$ cat src/rtl/ddr3_ref_arb.sv
// DDR3 refresh arbiter: muxes configurator / memory-controller commands onto the DDL port
// and inserts precharge-all + back-to-back refresh bursts for postponed tREFI ticks.
module ddr3_ref_arb #(
   parameter int DDR_ROW_BITS = 13,
   parameter int REF_MAX      = 8
) (
   input  logic                    clock,
   input  logic                    reset_n,
   input  logic                    cfg_run_i,
   input  logic                    cfg_req_i,
   input  logic [2:0]              cfg_cmd_i,
   input  logic [2:0]              cfg_ba_i,
   input  logic [DDR_ROW_BITS-1:0] cfg_adr_i,
   output logic                    cfg_rdy_o,
   input  logic                    cfg_ref_i,
   input  logic                    fsm_req_i,
   input  logic                    fsm_seq_i,
   input  logic [2:0]              fsm_cmd_i,
   input  logic [2:0]              fsm_ba_i,
   input  logic [DDR_ROW_BITS-1:0] fsm_adr_i,
   output logic                    fsm_rdy_o,
   output logic                    fsm_hold_o,
   output logic                    ddl_req_o,
   output logic                    ddl_seq_o,
   output logic [2:0]              ddl_cmd_o,
   output logic [2:0]              ddl_ba_o,
   output logic [DDR_ROW_BITS-1:0] ddl_adr_o,
   input  logic                    ddl_rdy_i,
   output logic                    ref_ovf_o
);

   localparam int PW = $clog2(REF_MAX + 1);
   localparam logic [2:0] CMD_NOOP = 3'b111;
   localparam logic [2:0] CMD_PREC = 3'b010;
   localparam logic [2:0] CMD_REFR = 3'b001;
   localparam logic [DDR_ROW_BITS-1:0] ADR_PALL = DDR_ROW_BITS'(1) << 10;

   typedef enum logic [2:0] {INIT, MEM, DRAIN, PREA, REFR} state_t;

   state_t        state, state_nx;
   logic [PW-1:0] pend;
   logic          in_seq;
   logic          tick, refr_xfer, fsm_xfer, want_ref;

   assign tick      = cfg_ref_i & cfg_run_i;
   assign refr_xfer = (state == REFR) & ddl_rdy_i;
   assign fsm_xfer  = fsm_req_i & fsm_rdy_o;
   // A tick this cycle already counts, so an idle controller is held off without a dead cycle.
   assign want_ref  = (pend != '0) | tick;

   always_ff @(posedge clock or negedge reset_n) begin
      if (!reset_n) begin
         state     <= INIT;
         pend      <= '0;
         in_seq    <= 1'b0;
         ref_ovf_o <= 1'b0;
      end else begin
         state <= state_nx;
         if (fsm_xfer)
            in_seq <= fsm_seq_i;
         // Tick together with a refresh transfer nets to zero.
         if (tick && !refr_xfer) begin
            if (pend == PW'(REF_MAX))
               ref_ovf_o <= 1'b1;
            else
               pend <= pend + 1'b1;
         end else if (!tick && refr_xfer) begin
            pend <= pend - 1'b1;
         end
      end
   end

   always_comb begin
      state_nx   = state;
      ddl_req_o  = 1'b0;
      ddl_seq_o  = 1'b0;
      ddl_cmd_o  = CMD_NOOP;
      ddl_ba_o   = '0;
      ddl_adr_o  = '0;
      cfg_rdy_o  = 1'b0;
      fsm_rdy_o  = 1'b0;
      fsm_hold_o = 1'b0;
      case (state)
         INIT: begin
            ddl_req_o = cfg_req_i;
            ddl_cmd_o = cfg_req_i ? cfg_cmd_i : CMD_NOOP;
            ddl_ba_o  = cfg_ba_i;
            ddl_adr_o = cfg_adr_i;
            cfg_rdy_o = ddl_rdy_i;
            if (cfg_run_i && !cfg_req_i)
               state_nx = MEM;
         end
         MEM, DRAIN: begin
            ddl_req_o  = fsm_req_i;
            ddl_seq_o  = fsm_req_i & fsm_seq_i;
            ddl_cmd_o  = fsm_req_i ? fsm_cmd_i : CMD_NOOP;
            ddl_ba_o   = fsm_ba_i;
            ddl_adr_o  = fsm_adr_i;
            fsm_rdy_o  = ddl_rdy_i;
            if (state == MEM) begin
               fsm_hold_o = (pend != '0);
               // An open sequence must finish before the banks are closed.
               if (want_ref)
                  state_nx = (in_seq || (fsm_req_i && ddl_rdy_i && fsm_seq_i)) ? DRAIN : PREA;
            end else begin
               fsm_hold_o = 1'b1;
               if (!in_seq)
                  state_nx = PREA;
            end
         end
         PREA: begin
            ddl_req_o  = 1'b1;
            ddl_seq_o  = 1'b1;
            ddl_cmd_o  = CMD_PREC;
            ddl_adr_o  = ADR_PALL;
            fsm_hold_o = 1'b1;
            if (ddl_rdy_i)
               state_nx = REFR;
         end
         REFR: begin
            ddl_req_o  = 1'b1;
            ddl_seq_o  = (pend > PW'(1));
            ddl_cmd_o  = CMD_REFR;
            fsm_hold_o = 1'b1;
            if (ddl_rdy_i && pend <= PW'(1))
               state_nx = MEM;
         end
         default: state_nx = INIT;
      endcase
   end

endmodule
$ cat config.mk
export PLATFORM = ihp-sg13g2
export DESIGN_NAME = ddr3_ref_arb
export DESIGN_NICKNAME = d
export VERILOG_FILES = /design/src/rtl/ddr3_ref_arb.sv
export SDC_FILE = /design/constraint.sdc
export NUM_CORES = 1
export LEC_CHECK = 0
export BUFFER_PORTS_ARGS = -buffer_cell sg13g2_buf_2
export CAP_MARGIN = 15
export CORE_AREA = 25 25 88 91
export DETAILED_ROUTE_END_ITERATION = 7
export DIE_AREA = 0 0 113 116
export PLACE_DENSITY = 0.86
export SYNTH_ARGS = -nofsm -noshare
export SYNTH_HDL_FRONTEND = slang
export SYNTH_SLANG_ARGS = --single-unit
$ cat constraint.sdc
create_clock -name clock -period 1.7 [get_ports clock]
set_clock_uncertainty 0.1 [all_clocks]
set_input_delay 0.51 -clock clock [delete_from_list [all_inputs] [get_ports clock]]
set_output_delay 0.51 -clock clock [all_outputs]
set_load 0.01 [all_outputs]
==> reports/results.tsv, run 1 <==
stage	metric	value	unit
global_route	antenna_found_initial	0	
finish	syn2layout_area_growth	45.9	%
timing	relSlewSlack	0.905	
finish	antenna_cells	0	
detailed_routing	first_pass_iters	4	
power_and_ir_drop	p_sw	800	uW
clock_tree	ctsLongestPathBuffers	2	
die	taps	0	
detailed_routing	wl_per_cell	25.7	microns
clock_tree	tritoncts.num_buffers	3	
finish	post-route-util	0.576	
synth	synth_largest_area_cell	dfrbpq_1	
power_and_ir_drop	pwr-share-seq	0.276	
synth	syn_area_per_cell	12.0	sq um
worst_setup_path	cpMostUsedCell	buf_2	
die	ios	71	
power_and_ir_drop	clkPwrFrac	0.044	
power_and_ir_drop	internal_power	1050	uW
placement	dp_slack	0.0653	ns
finish	final_cell_mix	78 x buf_2, 22 x inv_1, 20 x a22oi_1	
die	die_h	116	microns
die	die_w	113	microns
die	coreArea	4010	sq um
clock_tree	clock_tree.root_cell	buf_2	
placement	placed_area	2240	sq um
detailed_routing	drt_iter0_markers	139	
worst_setup_path	critPathArrivalTime	1.03	ns
global_route	grt_use_total	0.0573	
synth	synthFlopType	dfrbpq_1	
clock_tree	clock-sinks	9	
placement	portBuffers	70	
power_and_ir_drop	ir_drop	8400	uV
timing	fin_crit	1.64	ns
timing	setup_ws	0.0592	ns
timing	worst_pin_slew	0.237	ns
synth	ys_warn_count	1	
die	rows	17	
flow_run	cap_viol_max_count	0	
worst_setup_path	cp_slowest_cell	a21o_1	
global_route	first_global_vias	1149	
die	die_area	13100	sq um
synth	synth_nets	178	
synth	synthCells	132	
timing	maxSlewViolCount	0	
synth	synthesis.area	1580	sq um
power_and_ir_drop	swShare	0.433	
finish	nFillCells	226	
worst_setup_path	worstPathRequired	1.09	ns
detailed_routing	antenna_left	0	
finish	multi_input_area	956	sq um
power_and_ir_drop	finalPower	1850	uW
clock_tree	path_clk_slew	0.05	ns
finish	drive_gt1_frac	0.386	
finish	final_common_cell	buf_2	
worst_setup_path	critPathKind	input pin to primary output	
synth	ys_seq_elements	9	
placement	gp_congestion	0.604	
worst_setup_path	cpPeakStageDelay	0.11	ns
die	start_util	0.395	
clock_tree	h-tree-depth	1	
power_and_ir_drop	comb_power_share	0.680	
worst_setup_path	cp-end-kind	primary output	
synth	yosysSeqAreaShare	0.278	
synth	synth_area_leaders	dfrbpq_1 28%, a22oi_1 14%, inv_1 7.2%	
placement	hpwl	4.75	mm
worst_hold_path	hp-class	flop to flop	
finish	register_area	441	sq um
synth	synth_top_area_frac	0.278	
detailed_routing	vias	1160	
timing	hold_ws	0.193	ns
clock_tree	insertion_delay	0.16	ns
global_route	grt_max_degree	9	
run_status	outcome	finished, final reports clean	
finish	fin_nets	262	
worst_setup_path	cp_max_fo	5	
finish	fin_area	2310	sq um
global_route	grt_pass1_wl	8.09	mm
worst_setup_path	cp-start-kind	input pin	
timing	hold_viol	0	
detailed_routing	viasPerCell	5.40	
timing	max_clock_freq	609	MHz
detailed_routing	wl	5.52	mm
worst_setup_path	crit_chain	buf_2 > and2_1 > o21ai_1 > a21oi_1 > a21o_1 > buf_2	
clock_tree	tritoncts	built	
timing	final-setup-viol-count	0	
power_and_ir_drop	p_per_area	799	nW/um^2
global_route	grt_overflow	0	
synth	synthDistinctLibCells	26	
timing	drv_fanout	0	
timing	finalCritPeriodShare	0.965	
power_and_ir_drop	power.leakage	0.121	uW
detailed_routing	drc	0	
-- final timing paths --
check / start / end / slack (ns) / depth (start not counted)
worst max register to register: state[2]$_DFFE_PN0P_ / pend[3]$_DFFE_PN0P_ / 0.39 / 6
worst min-delay path: ref_ovf_o$_DFFE_PN0P_ / ref_ovf_o$_DFFE_PN0P_ / 0.19 / 1
min in group asynchronous: reset_n / pend[0]$_DFFE_PN0P_ / 0.44 / 1
worst max-delay path: fsm_req_i / ddl_seq_o / 0.06 / 6
max in group asynchronous: reset_n / state[0]$_DFFE_PN0P_ / 0.82 / 2
worst min register to register: ref_ovf_o$_DFFE_PN0P_ / ref_ovf_o$_DFFE_PN0P_ / 0.19 / 1
-- cell type report --
type / count / share of cell area
multi-input combinational: 95 / 0.414
clock buffer: 3 / 0.0118
sequential: 9 / 0.191
clock inverter: 1 / 0.00235
inverter: 21 / 0.0495
timing repair buffer: 86 / 0.332
-- stage by stage --
step                      TNS [ns]  cells
after floorplan                  0    132
after global placement           0    208
after detailed placement         0    208
after CTS                        0    212
after global routing      -0.00488    215
final                            0    215
-- layer usage --
metal,track usage,up-vias,wire length [microns]
Metal1,-,629,-
Metal2,0.141,501,2850
Metal3,0.0901,30,2540
Metal4,0.00316,0,134
Metal5,0,-,0
-- Yosys cell counts (2+ instances only) --
master	number
a21o_1	3
a21oi_1	10
a221oi_1	3
a22oi_1	20
and2_1	5
and3_1	2
buf_1	4
dfrbpq_1	9
inv_1	21
mux2_1	2
nand2_1	9
nand2b_1	5
nand3_1	5
nor2_1	10
nor2_2	2
nor2b_1	2
nor3_1	3
o21ai_1	7
xnor2_1	3
-- flip-flops by register name, indices dropped and copies added, names as in the netlist --
signal	cells
pend	4
ref_ovf_o	1
state	3
in_seq	1
-- power groups by stage --
stage               Combinational [uW]  Sequential, uW  Clock [uW]
finish                            1260             509        81.8
global route                      1380             523        92.1
CTS                               1210             511        83.1
detailed placement                1200             511           0
global placement                  1180             513           0
floorplan                          717             488           0
-- kinds of logic (layout without fill, tap and decap cells) --
logic type,after synthesis,in the layout,share of synthesized area
DFF,9,9,0.278
and+or+nand+nor,46,46,0.256
AOI/OAI and AO/OA,43,43,0.286
xor gates and xnor gates,4,4,0.0367
buffers and inverters,28,111,0.120
muxes,2,2,0.0229
-- worst max-delay path, delay by kind of cell --
kind            cells  cell delay [ns]
buf+inv             2             0.16
compound gates      3             0.26
simple gates        1             0.08
-- repair_timing --
item | CTS | global route
pin swaps | 0 | 1
setup endpoints to repair | 4 | 20
setup buffers | 0 | 3
gates resized for setup | 2 | 4
endpoints found under the hold margin | 0 | 0
hold buffers | 0 | 0
No activity file was read; power rests on OpenSTA's default activity.
==> run 2: changes to the inputs <==
CORE_AREA = unset   (was 25 25 88 91)
CORE_MARGIN = 25   (was unset)
CORE_UTILIZATION = 39   (was unset)
DIE_AREA = unset   (was 0 0 113 116)
clock period = 1.5 ns   (was 1.7 ns; I/O delays follow)
==> run 2 against run 1 <==
Against the previous run:
- the flow now finishes with violations (setup timing)
- via count is 3.1% higher
- power is 26% higher
- register-to-register slack got worse by 0.19 ns
- highest routed layer unchanged
==> reports/results.tsv, run 2 (synthesis results as in run 1) <==
stage	metric	value	unit
worst_setup_path	r2r_cells	9	
die	start_util	0.417	
die	ios	71	
worst_setup_path	critPathKind	flop to primary output	
worst_hold_path	hp-start	ref_ovf_o$_DFFE_PN0P_	
clock_tree	tritoncts	built	
power_and_ir_drop	ir_drop	11400	uV
detailed_routing	wl_metal3	2.74	mm
worst_setup_path	worstPathRequired	0.95	ns
clock_tree	tritoncts.num_buffers	3	
global_route	grt_max_degree	9	
detailed_routing	wl_metal4	110	microns
timing	finalCritPeriodShare	1.01	
finish	largest_reg_flops	4	
worst_hold_path	min_to	ref_ovf_o$_DFFE_PN0P_	
worst_setup_path	cp-start-kind	flop	
finish	drive_gt1_frac	0.415	
clock_tree	clock_tree.root_cell	buf_2	
detailed_routing	viasPerCell	5.22	
global_route	grt_pass1_wl	8.17	mm
clock_tree	insertion_delay	0.16	ns
detailed_routing	first_pass_iters	4	
timing	drv_fanout	0	
worst_setup_path	cp-end-kind	primary output	
worst_hold_path	holdPathStages	1	
detailed_routing	antenna_left	0	
die	die_h	114	microns
timing	hold_viol	0	
global_route	grt_use_total	0.0597	
global_route	first_global_vias	1239	
power_and_ir_drop	p_per_area	888	nW/um^2
timing	maxSlewViolCount	0	
finish	final_cell_mix	73 x buf_2, 21 x inv_1, 21 x buf_1	
detailed_routing	wl_metal2	2.91	mm
power_and_ir_drop	p_sw	956	uW
worst_setup_path	critPathArrivalTime	0.96	ns
worst_setup_path	r2r_slack	0.20	ns
die	die_area	12900	sq um
detailed_routing	wl_per_cell	25.1	microns
timing	rsz0062_at_grt	yes	
finish	largest_registers	pend x4, state x3	
run_status	outcome	complete, but fails checks	
power_and_ir_drop	comb_power_share	0.699	
finish	fin_nets	276	
clock_tree	h-tree-depth	1	
die	die_w	114	microns
run_status	violations	setup timing	
detailed_routing	drt_iter0_markers	142	
placement	gp_congestion	0.600	
timing	fin_crit	1.51	ns
timing	setup_tns	-0.0179	ns
timing	final-setup-viol-count	3	
placement	hpwl	4.84	mm
power_and_ir_drop	power.leakage	0.0972	uW
clock_tree	ctsLongestPathBuffers	2	
global_route	grt_overflow	0	
die	coreArea	3800	sq um
worst_setup_path	cp_max_fo	7	
clock_tree	clock-sinks	9	
power_and_ir_drop	swShare	0.411	
finish	top_register	pend	
timing	relSlewSlack	0.921	
finish	antenna_cells	0	
power_and_ir_drop	internal_power	1370	uW
global_route	antenna_found_initial	0	
flow_run	cap_viol_max_count	0	
timing	max_clock_freq	660	MHz
finish	final_common_cell	buf_2	
die	taps	0	
power_and_ir_drop	pwr-share-seq	0.260	
detailed_routing	wl	5.76	mm
placement	portBuffers	70	
power_and_ir_drop	clkPwrFrac	0.041	
worst_hold_path	hp-class	flop to flop	
die	rows	16	
finish	syn2layout_area_growth	65.3	%
detailed_routing	drc	0	
timing	worst_pin_slew	0.198	ns
detailed_routing	vias	1196	
timing	setup_ws	-0.0148	ns
worst_setup_path	r2r-start	state[0]$_DFFE_PN0P_	
worst_setup_path	rr_endpoint	pend[1]$_DFFE_PN0P_	
power_and_ir_drop	finalPower	2320	uW
clock_tree	path_clk_slew	0.06	ns
[run 2: cell types whose count changed in the layout (fill, tap and decap cells not counted), sizes merged]
| cell | delta |
|---|---|
| buf | +14 |
[run 2: metrics by stage]
stage	hold slack, ns	utilization	std cells	cell area, sq um	setup slack (ns)
after floorplan	0.189	-	132	1580	0.136
after global placement	0.179	0.608	218	2310	0.00359
after detailed placement	0.186	0.608	218	2310	-0.00145
after CTS	0.204	0.643	226	2450	-0.000546
after global routing	0.216	0.688	229	2620	-0.0794
final	0.203	0.688	229	2620	-0.0148
[run 2: area by class of cell]
class / count / area, sq um
Clock inverter: 1 / 5.44
Clock buffer: 3 / 27.2
Sequential cell: 9 / 446
Timing Repair Buffer: 100 / 1040
Inverter: 21 / 116
Multi-Input combinational cell: 95 / 980
Fill cell: 193 / 1180
[run 2: worst max-delay path by stage]
stage	startpoint	slack (ns)	depth (start not counted)	end
global route	state[0]$_DFFE_PN0P_	-0.08	6	ddl_ba_o[0]
global placement	fsm_req_i	0.004	6	ddl_seq_o
detailed placement	fsm_req_i	-0.001	6	ddl_seq_o
CTS	fsm_req_i	-0.0005	6	ddl_seq_o
finish	state[0]$_DFFE_PN0P_	-0.01	6	ddl_ba_o[0]
floorplan	state[1]$_DFFE_PN0P_	0.14	6	ddl_adr_o[11]
[run 2: power by group through the flow]
| stage | Sequential (uW) | Combinational [uW] | Clock, uW |
|---|---|---|---|
| 2_1_floorplan | 554 | 813 | 0 |
| 3_3_place_gp | 601 | 1340 | 0 |
| 3_5_place_dp | 600 | 1360 | 0 |
| 4_1_cts | 599 | 1430 | 95.2 |
| 5_1_grt | 622 | 1780 | 105 |
| 6_report | 605 | 1630 | 94.8 |
[run 2: routing by layer]
metal   track usage  part of all wire
Metal2        0.140              0.50
Metal3        0.103              0.48
Metal4            0             0.019
Metal5            0                 0
[run 2: worst max-delay path: stages (launching register included)]
cell and delay, ns:
dfrbpq_2 0.22, buf_2 0.09, nor3_2 0.16, buf_8 0.13
a22oi_1 0.06, inv_1 0.05, buf_2 0.09
[run 2: repair_timing]
action | CTS | global route
hold endpoints to repair | 0 | 0
setup buffers | 4 | 4
cloned | 0 | 0
setup endpoints to repair | 21 | 24
pin swaps | 6 | 12
gates resized for setup | 11 | 21
hold buffers | 0 | 0
